**src/rtl/debouncer_mc.sv**
```systemverilog
// debouncer_mc: multi-channel debouncer for asynchronous, noisy inputs.
// Each channel has a SYNC-deep synchronizer and a stability counter.
// The debounced level changes only after the synchronized input has held a
// new level for cfg_eff consecutive enabled clocks, where cfg_eff is cfg_cnt
// with 0 treated as 1. Registered rise/fall pulses fire on the edge that
// updates dout. evt is a sticky flag per channel: set by any transition,
// cleared by evt_clr, and a set wins over a clear in the same cycle.
module debouncer_mc #(
    parameter int NCH  = 8,
    parameter int CW   = 16,
    parameter int SYNC = 2      // synchronizer depth, 2 or more
) (
    input  logic           aclk,
    input  logic           areset,
    input  logic [NCH-1:0] din,
    input  logic           en,
    input  logic [CW-1:0]  cfg_cnt,
    input  logic [NCH-1:0] evt_clr,
    output logic [NCH-1:0] dout,
    output logic [NCH-1:0] rise,
    output logic [NCH-1:0] fall,
    output logic [NCH-1:0] evt
);

    localparam logic [CW-1:0] CNT_ONE = CW'(1);

    logic [NCH-1:0] sync_q [SYNC];
    logic [CW-1:0]  cnt_q  [NCH];
    logic [CW-1:0]  cnt_d  [NCH];
    logic [NCH-1:0] dout_q, dout_d;
    logic [NCH-1:0] rise_q, rise_d;
    logic [NCH-1:0] fall_q, fall_d;
    logic [NCH-1:0] evt_q,  evt_d;
    logic [CW-1:0]  limit;
    logic [NCH-1:0] s;

    // cfg_eff - 1. Comparing against this with >= means a newly lowered
    // cfg_cnt takes effect at once, even when cnt is already past it.
    assign limit = (cfg_cnt == '0) ? '0 : (cfg_cnt - CNT_ONE);
    assign s     = sync_q[SYNC-1];

    // Synchronizer chain: the last stage feeds the decision logic.
    always_ff @(posedge aclk) begin
        if (areset) begin
            for (int k = 0; k < SYNC; k++) sync_q[k] <= '0;
        end else begin
            sync_q[0] <= din;
            for (int k = 1; k < SYNC; k++) sync_q[k] <= sync_q[k-1];
        end
    end

    // Per-channel next-state logic: count mismatch cycles, commit at cfg_eff.
    always_comb begin
        dout_d = dout_q;
        rise_d = '0;
        fall_d = '0;
        for (int i = 0; i < NCH; i++) begin
            cnt_d[i] = cnt_q[i];
            if (!en || (s[i] == dout_q[i])) begin
                cnt_d[i] = '0;
            end else if (cnt_q[i] >= limit) begin
                dout_d[i] = s[i];
                rise_d[i] = s[i];
                fall_d[i] = ~s[i];
                cnt_d[i]  = '0;
            end else begin
                cnt_d[i] = cnt_q[i] + CNT_ONE;
            end
        end
        evt_d = (evt_q & ~evt_clr) | rise_d | fall_d;
    end

    // State registers: counters, debounced level, pulses and sticky flags.
    always_ff @(posedge aclk) begin
        if (areset) begin
            for (int i = 0; i < NCH; i++) cnt_q[i] <= '0;
            dout_q <= '0;
            rise_q <= '0;
            fall_q <= '0;
            evt_q  <= '0;
        end else begin
            for (int i = 0; i < NCH; i++) cnt_q[i] <= cnt_d[i];
            dout_q <= dout_d;
            rise_q <= rise_d;
            fall_q <= fall_d;
            evt_q  <= evt_d;
        end
    end

    assign dout = dout_q;
    assign rise = rise_q;
    assign fall = fall_q;
    assign evt  = evt_q;

endmodule

```
**config.mk**
```make
export PLATFORM = asap7
export DESIGN_NAME = debouncer_mc
export DESIGN_NICKNAME = d
export VERILOG_FILES = /design/src/rtl/debouncer_mc.sv
export SDC_FILE = /design/constraint.sdc
export NUM_CORES = 1
export LEC_CHECK = 0
export BUFFER_PORTS_ARGS = -buffer_cell BUFx4_ASAP7_75t_R
export CAP_MARGIN = 20
export CORE_MARGIN = 1
export CORE_UTILIZATION = 30
export CORNER = WC
export CTS_BUF_LIST = BUFx16f_ASAP7_75t_R
export DETAILED_ROUTE_END_ITERATION = 16
export PLACE_DENSITY = 0.48
export SYNTH_ARGS = -nofsm -noshare
export SYNTH_HDL_FRONTEND = slang
export SYNTH_SLANG_ARGS = --single-unit
export TNS_END_PERCENT = 100
```
**constraint.sdc**
```tcl
# times in ps, capacitances in fF
create_clock -name aclk -period 1680 [get_ports aclk]
set_input_delay 84 -clock aclk [delete_from_list [all_inputs] [get_ports aclk]]
set_output_delay 84 -clock aclk [all_outputs]
set_load 5 [all_outputs]
```
**asap7_excerpts/config.mk**
```make
# From asap7/config.mk (excerpt)
# A value set with ?= is a default, which the design's own settings replace.
export DONT_USE_CELLS          = *x1p*_ASAP7* *xp*_ASAP7*
export DONT_USE_CELLS          += SDF* ICG*
export PLACE_DENSITY ?= 0.60
export MIN_ROUTING_LAYER       ?= M2
export MIN_CLK_ROUTING_LAYER   ?= M4
export MAX_ROUTING_LAYER       ?= M7
```
**asap7_excerpts/tech.lef**
```lef
# From asap7/lef/asap7_tech_1x_201209.lef (excerpt)
LAYER M2
  TYPE ROUTING ;
  DIRECTION HORIZONTAL ;
  WIDTH 0.018 ;
  PITCH 0.045 0.036 ;
END M2
LAYER M3
  TYPE ROUTING ;
  DIRECTION VERTICAL ;
  PITCH 0.036 ;
  WIDTH 0.018 ;
END M3
LAYER M4
  TYPE ROUTING ;
  DIRECTION HORIZONTAL ;
  PITCH 0.048 ;
  WIDTH 0.024 ;
END M4
LAYER M5
  TYPE ROUTING ;
  DIRECTION VERTICAL ;
  PITCH 0.048 ;
  WIDTH 0.024 ;
END M5
LAYER M6
  TYPE ROUTING ;
  DIRECTION HORIZONTAL ;
  PITCH 0.064 ;
  WIDTH 0.032 ;
END M6
LAYER M7
  TYPE ROUTING ;
  DIRECTION VERTICAL ;
  PITCH 0.064 ;
  WIDTH 0.032 ;
  TYPE ROUTING ;
  DIRECTION VERTICAL ;
END M7
# From asap7/lef/asap7sc7p5t_28_R_1x_220121a.lef (excerpt)
SITE asap7sc7p5t
  CLASS CORE ;
  SIZE 0.054 BY 0.270 ;
END asap7sc7p5t
```
**asap7_excerpts/setRC.tcl**
```tcl
# From asap7/setRC.tcl (excerpt)
# Resistance in kohm and capacitance in fF, per um of wire. Final timing uses extracted values instead.
set_layer_rc -layer M2 -resistance 4.62311E-02 -capacitance 1.84542E-01
set_layer_rc -layer M3 -resistance 3.63251E-02 -capacitance 1.53955E-01
set_layer_rc -layer M4 -resistance 2.03083E-02 -capacitance 1.89434E-01
set_layer_rc -layer M5 -resistance 1.93005E-02 -capacitance 1.71593E-01
set_layer_rc -layer M6 -resistance 1.18619E-02 -capacitance 1.76146E-01
set_layer_rc -layer M7 -resistance 1.25311E-02 -capacitance 1.47030E-01
set_wire_rc -signal -resistance 3.23151E-02 -capacitance 1.73323E-01
set_wire_rc -clock -resistance 5.13971E-02 -capacitance 1.44549E-01
```
**asap7_excerpts/cells.lib**
```liberty
/* Excerpt of the cell library that the flow read, with its values unchanged. Cells: for some kinds
   of gate, the type with the most total area after synthesis of the first run. Some cells of the
   worst setup path after synthesis of the first run are included. Delay tables are given for some
   arcs of that path. All files have the units and conditions of the first. Other cells, attributes
   and tables are omitted. */
/* asap7/lib/NLDM/asap7sc7p5t_INVBUF_RVT_SS_nldm_220122.lib.gz */
library (asap7sc7p5t_INVBUF_RVT_SS_nldm_211120) {
  delay_model : table_lookup;
  capacitive_load_unit (1,ff);
  leakage_power_unit : "1pW";
  time_unit : "1ps";
  voltage_unit : "1V";
  nom_temperature : 100;
  nom_voltage : 0.63;
  operating_conditions (PVT_0P63V_100C) {
    process : 1;
    temperature : 100;
    voltage : 0.63;
  }
  lu_table_template (delay_template_7x7_x1) {
    variable_1 : input_net_transition;
    variable_2 : total_output_net_capacitance;
  }
  cell (BUFx3_ASAP7_75t_R) {
    area : 0.08748;
    pin (Y) {
      direction : output;
      function : "A";
      max_capacitance : 92.16;
      timing () {
        related_pin : "A";
        timing_sense : positive_unate;
        timing_type : combinational;
        cell_rise (delay_template_7x7_x1) {
          index_1 ("5, 10, 20, 40, 80, 160, 320");
          index_2 ("1.44, 2.88, 5.76, 11.52, 23.04, 46.08, 92.16");
          values ( \
            "21.6123, 25.3873, 32.0785, 44.7256, 69.5331, 118.873, 217.384", \
            "23.3848, 27.1437, 33.8478, 46.5008, 71.3093, 120.657, 219.173", \
            "27.1431, 30.8771, 37.5719, 50.2205, 75.0318, 124.384, 222.905", \
            "33.8486, 37.6256, 44.2903, 56.9299, 81.7746, 131.14, 229.669", \
            "43.5504, 47.4832, 54.324, 67.0602, 91.8163, 141.166, 239.709", \
            "57.0291, 61.3566, 68.4197, 81.1013, 105.991, 155.123, 253.688", \
            "75.1665, 80.082, 87.7301, 100.672, 125.284, 174.562, 273.628" \
          );
        }
      }
    }
    pin (A) {
      direction : input;
      capacitance : 0.587707;
      rise_capacitance : 0.587656;
      fall_capacitance : 0.587707;
    }
  }
}
/* asap7/lib/NLDM/asap7sc7p5t_SEQ_RVT_SS_nldm_220123.lib */
library (asap7sc7p5t_SEQ_RVT_SS_nldm_220123) {
  cell (DFFHQNx1_ASAP7_75t_R) {
    area : 0.2916;
    leakage_power () {
      value : 3148.24;
    }
    pin (QN) {
      direction : output;
      function : "IQN";
      max_capacitance : 46.08;
    }
    pin (CLK) {
      direction : input;
      capacitance : 0.446638;
      rise_capacitance : 0.446567;
      fall_capacitance : 0.446638;
    }
    pin (D) {
      direction : input;
      capacitance : 0.524726;
      rise_capacitance : 0.524726;
      fall_capacitance : 0.518657;
    }
    ff (IQN,IQNN) {
      clocked_on : "CLK";
      next_state : "!D";
    }
  }
}
/* asap7/lib/NLDM/asap7sc7p5t_SIMPLE_RVT_SS_nldm_211120.lib.gz */
library (asap7sc7p5t_SIMPLE_RVT_SS_nldm_211120) {
  lu_table_template (delay_template_7x7_x1) {
    variable_1 : input_net_transition;
    variable_2 : total_output_net_capacitance;
  }
  cell (AND2x2_ASAP7_75t_R) {
    area : 0.08748;
    pin (Y) {
      direction : output;
      function : "(A * B)";
      max_capacitance : 92.16;
      timing () {
        related_pin : "B";
        timing_sense : positive_unate;
        timing_type : combinational;
        cell_rise (delay_template_7x7_x1) {
          index_1 ("5, 10, 20, 40, 80, 160, 320");
          index_2 ("1.44, 2.88, 5.76, 11.52, 23.04, 46.08, 92.16");
          values ( \
            "27.9971, 33.6814, 43.6938, 62.556, 99.6417, 173.513, 321.044", \
            "29.6422, 35.3243, 45.3045, 64.2141, 101.282, 175.126, 322.664", \
            "32.8624, 38.5289, 48.544, 67.4141, 104.511, 178.392, 325.949", \
            "39.1545, 44.7979, 54.791, 73.6516, 110.788, 184.788, 332.309", \
            "48.3686, 54.1786, 64.3634, 83.3068, 120.4, 194.307, 341.884", \
            "61.0362, 67.081, 77.093, 96.362, 133.583, 207.427, 354.98", \
            "77.367, 84.0879, 94.6544, 113.627, 150.68, 225.064, 372.528" \
          );
        }
      }
    }
    pin (A) {
      direction : input;
      capacitance : 0.447496;
      rise_capacitance : 0.447496;
      fall_capacitance : 0.437154;
    }
    pin (B) {
      direction : input;
      capacitance : 0.490388;
      rise_capacitance : 0.489888;
      fall_capacitance : 0.490388;
    }
  }
  cell (AND3x1_ASAP7_75t_R) {
    area : 0.08748;
    leakage_power () {
      value : 1507.8;
    }
    pin (Y) {
      direction : output;
      function : "(A * B * C)";
      max_capacitance : 46.08;
    }
    pin (A) {
      direction : input;
      capacitance : 0.548668;
      rise_capacitance : 0.547046;
      fall_capacitance : 0.548668;
    }
    pin (B) {
      direction : input;
      capacitance : 0.511133;
      rise_capacitance : 0.511133;
      fall_capacitance : 0.501984;
    }
    pin (C) {
      direction : input;
      capacitance : 0.510343;
      rise_capacitance : 0.510343;
      fall_capacitance : 0.499426;
    }
  }
  cell (OR2x2_ASAP7_75t_R) {
    area : 0.08748;
    pin (Y) {
      direction : output;
      function : "(A) + (B)";
      max_capacitance : 92.16;
      timing () {
        related_pin : "A";
        timing_sense : positive_unate;
        timing_type : combinational;
        cell_fall (delay_template_7x7_x1) {
          index_1 ("5, 10, 20, 40, 80, 160, 320");
          index_2 ("1.44, 2.88, 5.76, 11.52, 23.04, 46.08, 92.16");
          values ( \
            "35.482, 40.6937, 49.3193, 64.3653, 92.7919, 148.784, 260.431", \
            "36.8618, 42.101, 50.722, 65.7727, 94.2038, 150.192, 261.849", \
            "39.4118, 44.6492, 53.2617, 68.3489, 96.7655, 152.782, 264.424", \
            "44.2834, 49.4875, 58.1488, 73.2201, 101.653, 157.664, 269.293", \
            "52.104, 57.5934, 66.4009, 81.6684, 110.13, 166.133, 277.745", \
            "62.4248, 68.1651, 77.5249, 93.1923, 121.838, 177.845, 289.44", \
            "75.6178, 81.9792, 91.8812, 108.094, 137.037, 193.357, 305.081" \
          );
        }
      }
    }
    pin (A) {
      direction : input;
      capacitance : 0.473034;
      rise_capacitance : 0.464643;
      fall_capacitance : 0.473034;
    }
    pin (B) {
      direction : input;
      capacitance : 0.486821;
      rise_capacitance : 0.486821;
      fall_capacitance : 0.485815;
    }
  }
  cell (XNOR2x2_ASAP7_75t_R) {
    area : 0.16038;
    leakage_power () {
      value : 3279.96;
    }
    pin (Y) {
      direction : output;
      function : "(A * B) + (!A * !B)";
      max_capacitance : 92.16;
    }
    pin (A) {
      direction : input;
      capacitance : 0.902191;
      rise_capacitance : 0.901377;
      fall_capacitance : 0.902191;
    }
    pin (B) {
      direction : input;
      capacitance : 0.858791;
      rise_capacitance : 0.858791;
      fall_capacitance : 0.773648;
    }
  }
}
```
* Use of the excerpt's cells after synthesis of the first run *
cells by type
  library cell      number  area (µm²)
  DFFHQNx1          176     51.322
  XNOR2x2           57      9.142
  AND3x1            92      8.048
  AND2x2            67      5.861
  OR2x2             41      3.587
  BUFx3             17      1.487
  other types (42)  835     86.664
  all cells         1,285   166.110

* Slew, load and delay along the worst setup path after synthesis of the first run *
Ideal clock, no wire load.

launch
  path type = input-to-reg
  input arrival = 84.0 ps

arcs
  library cell  arc    edge in and out  input slew (ps)  fanout  load capacitance (fF)  cell delay (ps)
  BUFx6f        A->Y   fall->fall       0.0              10      6.33                   25.5
  OR4x1         B->Y   fall->fall       18.0             6       4.15                   79.7
  OR2x2         A->Y   fall->fall       56.3             4       2.65                   51.9
  BUFx6f        A->Y   fall->fall       24.4             10      6.01                   34.0
  OR4x1         C->Y   fall->fall       17.6             5       2.84                   74.4
  NAND2x1       A->Y   fall->rise       43.8             6       3.51                   47.5
  AND2x2        B->Y   rise->rise       64.3             1       0.52                   41.1
  OR4x1         D->Y   rise->rise       14.0             2       1.00                   26.3
  OA211x2       A1->Y  rise->rise       20.0             4       2.49                   46.9
  AND4x2        C->Y   rise->rise       29.8             7       3.87                   68.3
  BUFx3         A->Y   rise->rise       43.7             10      4.92                   43.3
  AND3x1        A->Y   rise->rise       30.1             1       0.52                   37.8

at the end point
  data arrival time = 660.6 ps
  data required time = 1,650.5 ps
  slack = 989.9 ps

==> results by group, run 1 <==
Run status
  – Status: completed

Clocking
  – Clk pin slew, worst setup/hold paths: 20 ps
  – TritonCTS Buffers: 17
  – CTS Buffer Depth: 2
  – Clk root buf: BUFx16f
  – TritonCTS clock tree: done
  – Post-CTS Setup Bufs: 0
  – Post-CTS sizing: 0
  – Hold-fix buffers at CTS: 0
  – Clk Latency, worst-skew pair: 90 ps
  – Clock Sinks: 176
  – H-Tree Depth: 4

Timing
  – # setup viols final: 0
  – Worst Tran Pin Value: 226 ps
  – Hold_ws: 36.0 ps
  – Setup WS post-layout: 837 ps
  – Clock Skews: 8.25 ps
  – FMAX: 1190 MHz
  – Final cycle utilization of the critical path: 50.2%
  – RSZ-0062 raised after global routing: false
  – Slew HR: 29.5%
  – Final hold violations: 0
  – Final Critical Period: 843 ps
  – TNS Setup: 0 ps
  – Slew Viols, Final: 0

Routing
  – Initial DRC count: 279
  – Routed WL: 3940 um
  – Post-route ant nets: 0
  – DRC Markers: 0
  – Wire per inst: 2.67 um
  – Detailed Routing Iterations Pass 1: 4
  – DR vias: 11,800
  – Vias per inst: 8.03

GRT
  – GRT Total Usage: 7.36%
  – Pin count of the biggest net entering global routing: 32
  – Number of global-route vias before repair: 10,300
  – First-pass GRT wire length: 5830 um
  – Grt ovf: 0

Placed design
  – Placed insts: 1,441
  – Cell Area, Placed: 171 um^2
  – Post-Place Worst Slack: 771 ps
  – Routability cong.: 0.573
  – I/O Buffers: 66
  – Post-DP HPWL: 2940 um

Yosys
  – Yosys reg bits: 176
  – Syn_area_per_cell: 0.129 um^2
  – Seq/Total Area, Yosys: 30.9%
  – Post-synth cell types: 48
  – Post-synthesis cell area: 166 um^2
  – Compound-Gate Fraction of Synth Area: 23.7%
  – Gate Count Post-Synth: 1,285
  – Xor and xnor fraction of the mapped netlist area: 10.3%
  – Simple-Gate Fraction of Synth Area: 28.1%
  – Largest family of logic cells by synthesized area: simple AND/OR/NAND/NOR gates
  – Synthesized Nets: 1,320
  – Yosys warns: 1
  – Share of flip-flops with an asynchronous set or reset: 0%
  – Adder-Cell Fraction of Synth Area: 0.316%
  – Main flop type after synthesis: DFFHQNx1

Power and ir drop
  – Pwr/cell area: 1280 nW/um^2
  – Max IR drop VDD: 0.938 mV
  – Leak: 2320 nW

Critical path
  – Reg2reg start: cnt_q[1][1]
  – Setup crit end kind: flop
  – WS Path Type: primary input to flop
  – Startpoint types: primary input
  – Arrival time worst endpoint: 904 ps
  – R2R Path End: cnt_q[1][15]
  – Critical Path Fanout Max: 26
  – Worst R2R Setup Slack: 1007 ps
  – Data required, critical path: 1741 ps
  – Worst Reg2Reg Path Length in Cells: 9

Floorplan
  – Core area: 545 um^2
  – # IOs: 67
  – Die Wd: 25.5 um
  – Initial Util: 30.5%
  – Die Y: 25.5 um
  – Row cnt: 86
  – Die Footprint: 652 um^2

Min path
  – HP Class: primary input to flop
  – Hold Path Sink: evt[7]
  – Worst Hold Launch: evt_clr[7]
  – Hold path depth: 3

Final layout
  – Syn-to-layout area delta: 7.92%
  – Share of cells above drive strength 1: 34.4%
  – Cell Count, Final, Fillers Out: 1,473
  – Post-layout nets: 1,323
  – Diode count: 0
  – Cell area after layout: 179 um^2

Run
  – Max-capacitance violation count: 0
## where the power goes
part	switching (mW)	internal, mW	total [mW]	leakage (nW)
clock network	0.0461	0.0618	0.108	152
logic	0.0107	0.00867	0.0211	1730
registers	0.000441	0.0986	0.0995	445
total	0.0572	0.169	0.229	2320
## cell usage in the layout (no fill, tap or decap), types with 37 or more instances in the layout
cell type / count
DFFHQNx1: 176
AND3x1: 92
INVx1: 89
OR3x1: 84
NAND2x1: 77
AND2x2: 67
BUFx4: 66
XNOR2x2: 57
NOR2x1: 51
OAI21x1: 50
XOR2x2: 47
AO21x1: 44
OR2x2: 41
OA211x2: 37
## flip-flops by register name, indices dropped and copies added, names as in the netlist
signal / cells
dout: 8
evt: 8
cnt_q: 128
sync_q: 16
fall: 8
rise: 8
## worst max-delay path, cell delays in order
cell,delay (ps)
BUFx4,40
OR4x1,103
NOR2x1,119
NAND2x1,47
BUFx2,104
AND2x2,76
AO221x1,49
AO32x1,39
AO21x1,58
AND4x2,111
AND3x1,57
## cell usage after synthesis (44+ instances only)
cell      number  area share (%)
AND2x2        67             3.5
AND3x1        92             4.8
AO21x1        44             2.3
BUFx2         62             2.7
DFFHQNx1     176              31
INVx1         89             2.3
NAND2x1       77             4.1
NOR2x1        51             2.7
OAI21x1       50             3.5
OR3x1         84             4.4
XNOR2x2       57             5.5
XOR2x2        47             4.5
## through the flow
step	power [mW]	util [%]
floorplan	0.120	-
detailed placement	0.123	31.3
CTS	0.231	32.9
global route	0.235	32.9
global placement	0.123	31.3
finish	0.229	32.9
## final cells by class
type / instances / area (um^2)
clock inverters: 14 / 2.49
fillers: 2495 / 366
well taps: 172 / 5.02
repair buffers: 71 / 7.10
clock buffers: 18 / 5.77
inverters: 89 / 3.89
multi-input cells: 933 / 104
flip-flops and latches: 176 / 51.3
## layer usage
layer,global-route usage [%],part of all wire (%),up-vias,wire (um)
M3,13.8,46,543,1820
M5,2.36,3.0,0,117
M1,-,-,4611,-
M2,17.6,43,6612,1710
M7,0,0,-,0
M6,0,0,0,0
M4,2.17,7.6,60,299
## worst max-delay path by stage
stage,startpoint,endpoint,slack (ps)
6_report,cfg_cnt[8],cnt_q[1][47],837
2_1_floorplan,cfg_cnt[0],cnt_q[0][28],990
3_5_place_dp,cfg_cnt[8],cnt_q[1][41],771
5_1_grt,cfg_cnt[8],cnt_q[1][41],835
3_3_place_gp,cfg_cnt[8],cnt_q[1][47],765
4_1_cts,cfg_cnt[8],cnt_q[1][34],868
## cells by family after synthesis
family	count (synthesis)
buffers and inverters	176
AND/OR/NAND/NOR	509
AO/OA/AOI/OAI	314
XOR/XNOR	106
adder cells (fa/ha/maj)	4
flip-flops	176
(Power assumes the default switching activity.)
==> inputs of run 2 (changes only) <==
==> constraint.sdc (replaced) <==
# times in ps, capacitances in fF
create_clock -name aclk -period 830 [get_ports aclk]
set_input_delay 41.5 -clock aclk [delete_from_list [all_inputs] [get_ports aclk]]
set_output_delay 41.5 -clock aclk [all_outputs]
set_load 5 [all_outputs]
==> run 2 against run 1 <==
  * Critical path depth stayed put
  * Final cell count up 2.1%
  * Flip-flop and latch count unchanged
  * First-iteration DRC count is 18% higher
  * Largest power group unchanged
  * Critical endpoint is now cnt_q[0][62]
==> results by group, run 2 (same netlist as run 1, synthesis figures left out) <==
Run status
  – Status: completed (unchanged)

GRT
  – First-pass GRT wire length: 5950 um (was 5830 um)
  – Grt ovf: 0 (unchanged)
  – Pin count of the biggest net entering global routing: 23 (was 32)
  – GRT Total Usage: 7.47% (was 7.36%)
  – Number of global-route vias before repair: 10,300 (about the same)

Placed design
  – Post-Place Worst Slack: 55.1 ps (was 771 ps)
  – Routability cong.: 0.594 (was 0.573)
  – Cell Area, Placed: 172 um^2 (was 171 um^2)
  – Placed insts: 1,456 (was 1,441)
  – Post-DP HPWL: 3040 um (was 2940 um)
  – I/O Buffers: 66 (unchanged)

Timing
  – Worst Tran Pin Value: 188 ps (was 226 ps)
  – Clock Skews: 22.4 ps (was 8.25 ps)
  – RSZ-0062 raised after global routing: false (unchanged)
  – Slew Viols, Final: 0 (unchanged)
  – Slew HR: 41.2% (was 29.5%)
  – Final hold violations: 0 (unchanged)
  – Final cycle utilization of the critical path: 83.8%
  – Setup WS post-layout: 135 ps (was 837 ps)
  – Final Critical Period: 695 ps
  – FMAX: 1440 MHz
  – TNS Setup: 0 ps (unchanged)
  – # setup viols final: 0 (unchanged)

Final layout
  – Largest Register: cnt_q (unchanged)
  – Post-layout nets: 1,354 (was 1,323)
  – Max reg flops: 128 (unchanged)
  – Cell area after layout: 182 um^2 (was 179 um^2)
  – Most frequent cells in the layout: DFFHQNx1, AND3x1, INVx1, OR3x1, NAND2x1 (unchanged)
  – Diode count: 0 (unchanged)
  – Biggest regs: cnt_q: 128 flops, sync_q: 16 flops (unchanged)
  – Share of cells above drive strength 1: 35.9% (was 34.4%)
  – Syn-to-layout area delta: 9.54% (was 7.92%)
  – Commonest non-fill, non-tap cell in the layout: DFFHQNx1 (unchanged)
  – Cell Count, Final, Fillers Out: 1,504 (was 1,473)
  – Fin util: 33.4% (was 32.9%)

Critical path
  – Setup crit end kind: flop (unchanged)
  – Crit-path cells: BUFx4 > OR5x1 > NOR3x1 > AO21x1 > BUFx2 > AO22x1 > OR4x1 > INVx1 > OA211x2 > NOR2x1 > AND4x1 (was BUFx4 > OR4x1 > NOR2x1 > NAND2x1 > BUFx2 > AND2x2 > AO221x1 > AO32x1 > AO21x1 > AND4x2 > AND3x1)
  – R2R Path End: cnt_q[1][15] (unchanged)
  – Reg2reg start: cnt_q[1][1] (unchanged)
  – WS Path Type: primary input to flop (unchanged)
  – Data required, critical path: 890 ps (was 1741 ps)
  – Worst Reg2Reg Path Length in Cells: 9 (unchanged)
  – Arrival time worst endpoint: 755 ps (was 904 ps)
  – Max incr delay on CP: 125 ps (was 119 ps)
  – Worst R2R Setup Slack: 146 ps (was 1007 ps)
  – Startpoint types: primary input (unchanged)
  – Slowest-stage cell, CP: OR5x1 (was NOR2x1)
  – Critical Path Fanout Max: 12 (was 26)

Power and ir drop
  – Max IR drop VDD: 1.66 mV (was 0.938 mV)
  – Leak: 2360 nW (was 2320 nW)
  – Pwr/cell area: 2580 nW/um^2 (was 1280 nW/um^2)

Routing
  – Vias per inst: 8.01 (was 8.03)
  – Wire length on M4: 281 um (was 299 um)
  – Wire per inst: 2.68 um (was 2.67 um)
  – M2 Wirelength: 1840 um (was 1710 um)
  – Post-route ant nets: 0 (unchanged)
  – Detailed Routing Iterations Pass 1: 4 (unchanged)
  – Routed WL: 4040 um (was 3940 um)
  – DR vias: 12,100 (was 11,800)
  – M3 wire length: 1820 um (unchanged)
  – Initial DRC count: 329 (was 279)
  – DRC Markers: 0 (unchanged)

Clocking
  – Post-CTS Setup Bufs: 0 (unchanged)
  – TritonCTS clock tree: done (unchanged)
  – TritonCTS Buffers: 17 (unchanged)
  – Clock Sinks: 176 (unchanged)
  – Clk pin slew, worst setup/hold paths: 20 ps (about the same)
  – Clk root buf: BUFx16f (unchanged)
  – CTS Buffer Depth: 2 (unchanged)
  – H-Tree Depth: 4 (unchanged)
  – Clk Latency, worst-skew pair: 102 ps (was 90 ps)

Floorplan
  – Die Y: 25.5 um (unchanged)
  – Core area: 545 um^2 (unchanged)
  – Initial Util: 30.5% (unchanged)
  – Row cnt: 86 (unchanged)
  – Die Wd: 25.5 um (unchanged)
  – # IOs: 67 (unchanged)
  – Die Footprint: 652 um^2 (unchanged)

Min path
  – HP Class: primary input to flop (unchanged)
  – Hold path depth: 2 (was 3)
  – Worst Hold Launch: areset (was evt_clr[7])
  – Hold Path Sink: sync_q[0][13] (was evt[7])

Run
  – Max-capacitance violation count: 0 (unchanged)
==> run 2: layout make-up <==
type	count	area, um^2
fill	2490	363
multi-input combinational	933	104
sequential	176	51.3
timing repair buffer	102	9.37
clock buffer	19	6.09
tap	172	5.02
inverter	89	3.89
clock inverter	13	2.60
==> run 2: how the worst max path moves through the flow <==
stage	start	end	cells after the start
4_1_cts	cfg_cnt[3]	cnt_q[0][58]	11
3_3_place_gp	cfg_cnt[3]	cnt_q[0][51]	11
2_1_floorplan	cfg_cnt[0]	cnt_q[0][28]	12
6_report	cfg_cnt[3]	cnt_q[0][62]	11
5_1_grt	cfg_cnt[3]	cnt_q[0][58]	11
3_5_place_dp	cfg_cnt[3]	cnt_q[0][51]	11
==> run 2: where the power goes <==
group | total, mW | internal, mW | switching, mW
Clock | 0.225 | 0.131 | 0.0940
Combinational | 0.0427 | 0.0187 | 0.0222
Sequential | 0.201 | 0.199 | 0.000898
==> run 2: critical path: cells and delay by family <==
family          cells  cell delay (ps)
buf+inv             3              128
compound gates      3              217
simple gates        5              359
==> run 2: repair_timing <==
| action | 4_1_cts | 5_1_grt |
|---|---|---|
| hold buffers | 16 | 0 |
| endpoints found under the hold margin | 16 | 0 |
| resized for setup | 0 | 0 |
==> run 2: through the flow <==
stage / hold WS [ps] / power (mW)
after global routing: 9.95 / 0.481
after CTS: 6.56 / 0.472
after detailed placement: 72.1 / 0.248
after global placement: 72.7 / 0.248
after floorplan: 51.1 / 0.240
final: 10.7 / 0.469
==> run 2: routing by layer <==
| metal | up-vias | part of all wire (%) | track usage, % |
|---|---|---|---|
| M1 | 4673 | - | - |
| M2 | 6752 | 45 | 18.5 |
| M3 | 565 | 45 | 13.6 |
| M4 | 63 | 7.0 | 2.30 |
| M5 | 0 | 2.6 | 2.20 |
| M6 | 0 | 0 | 0 |
| M7 | - | 0 | 0 |
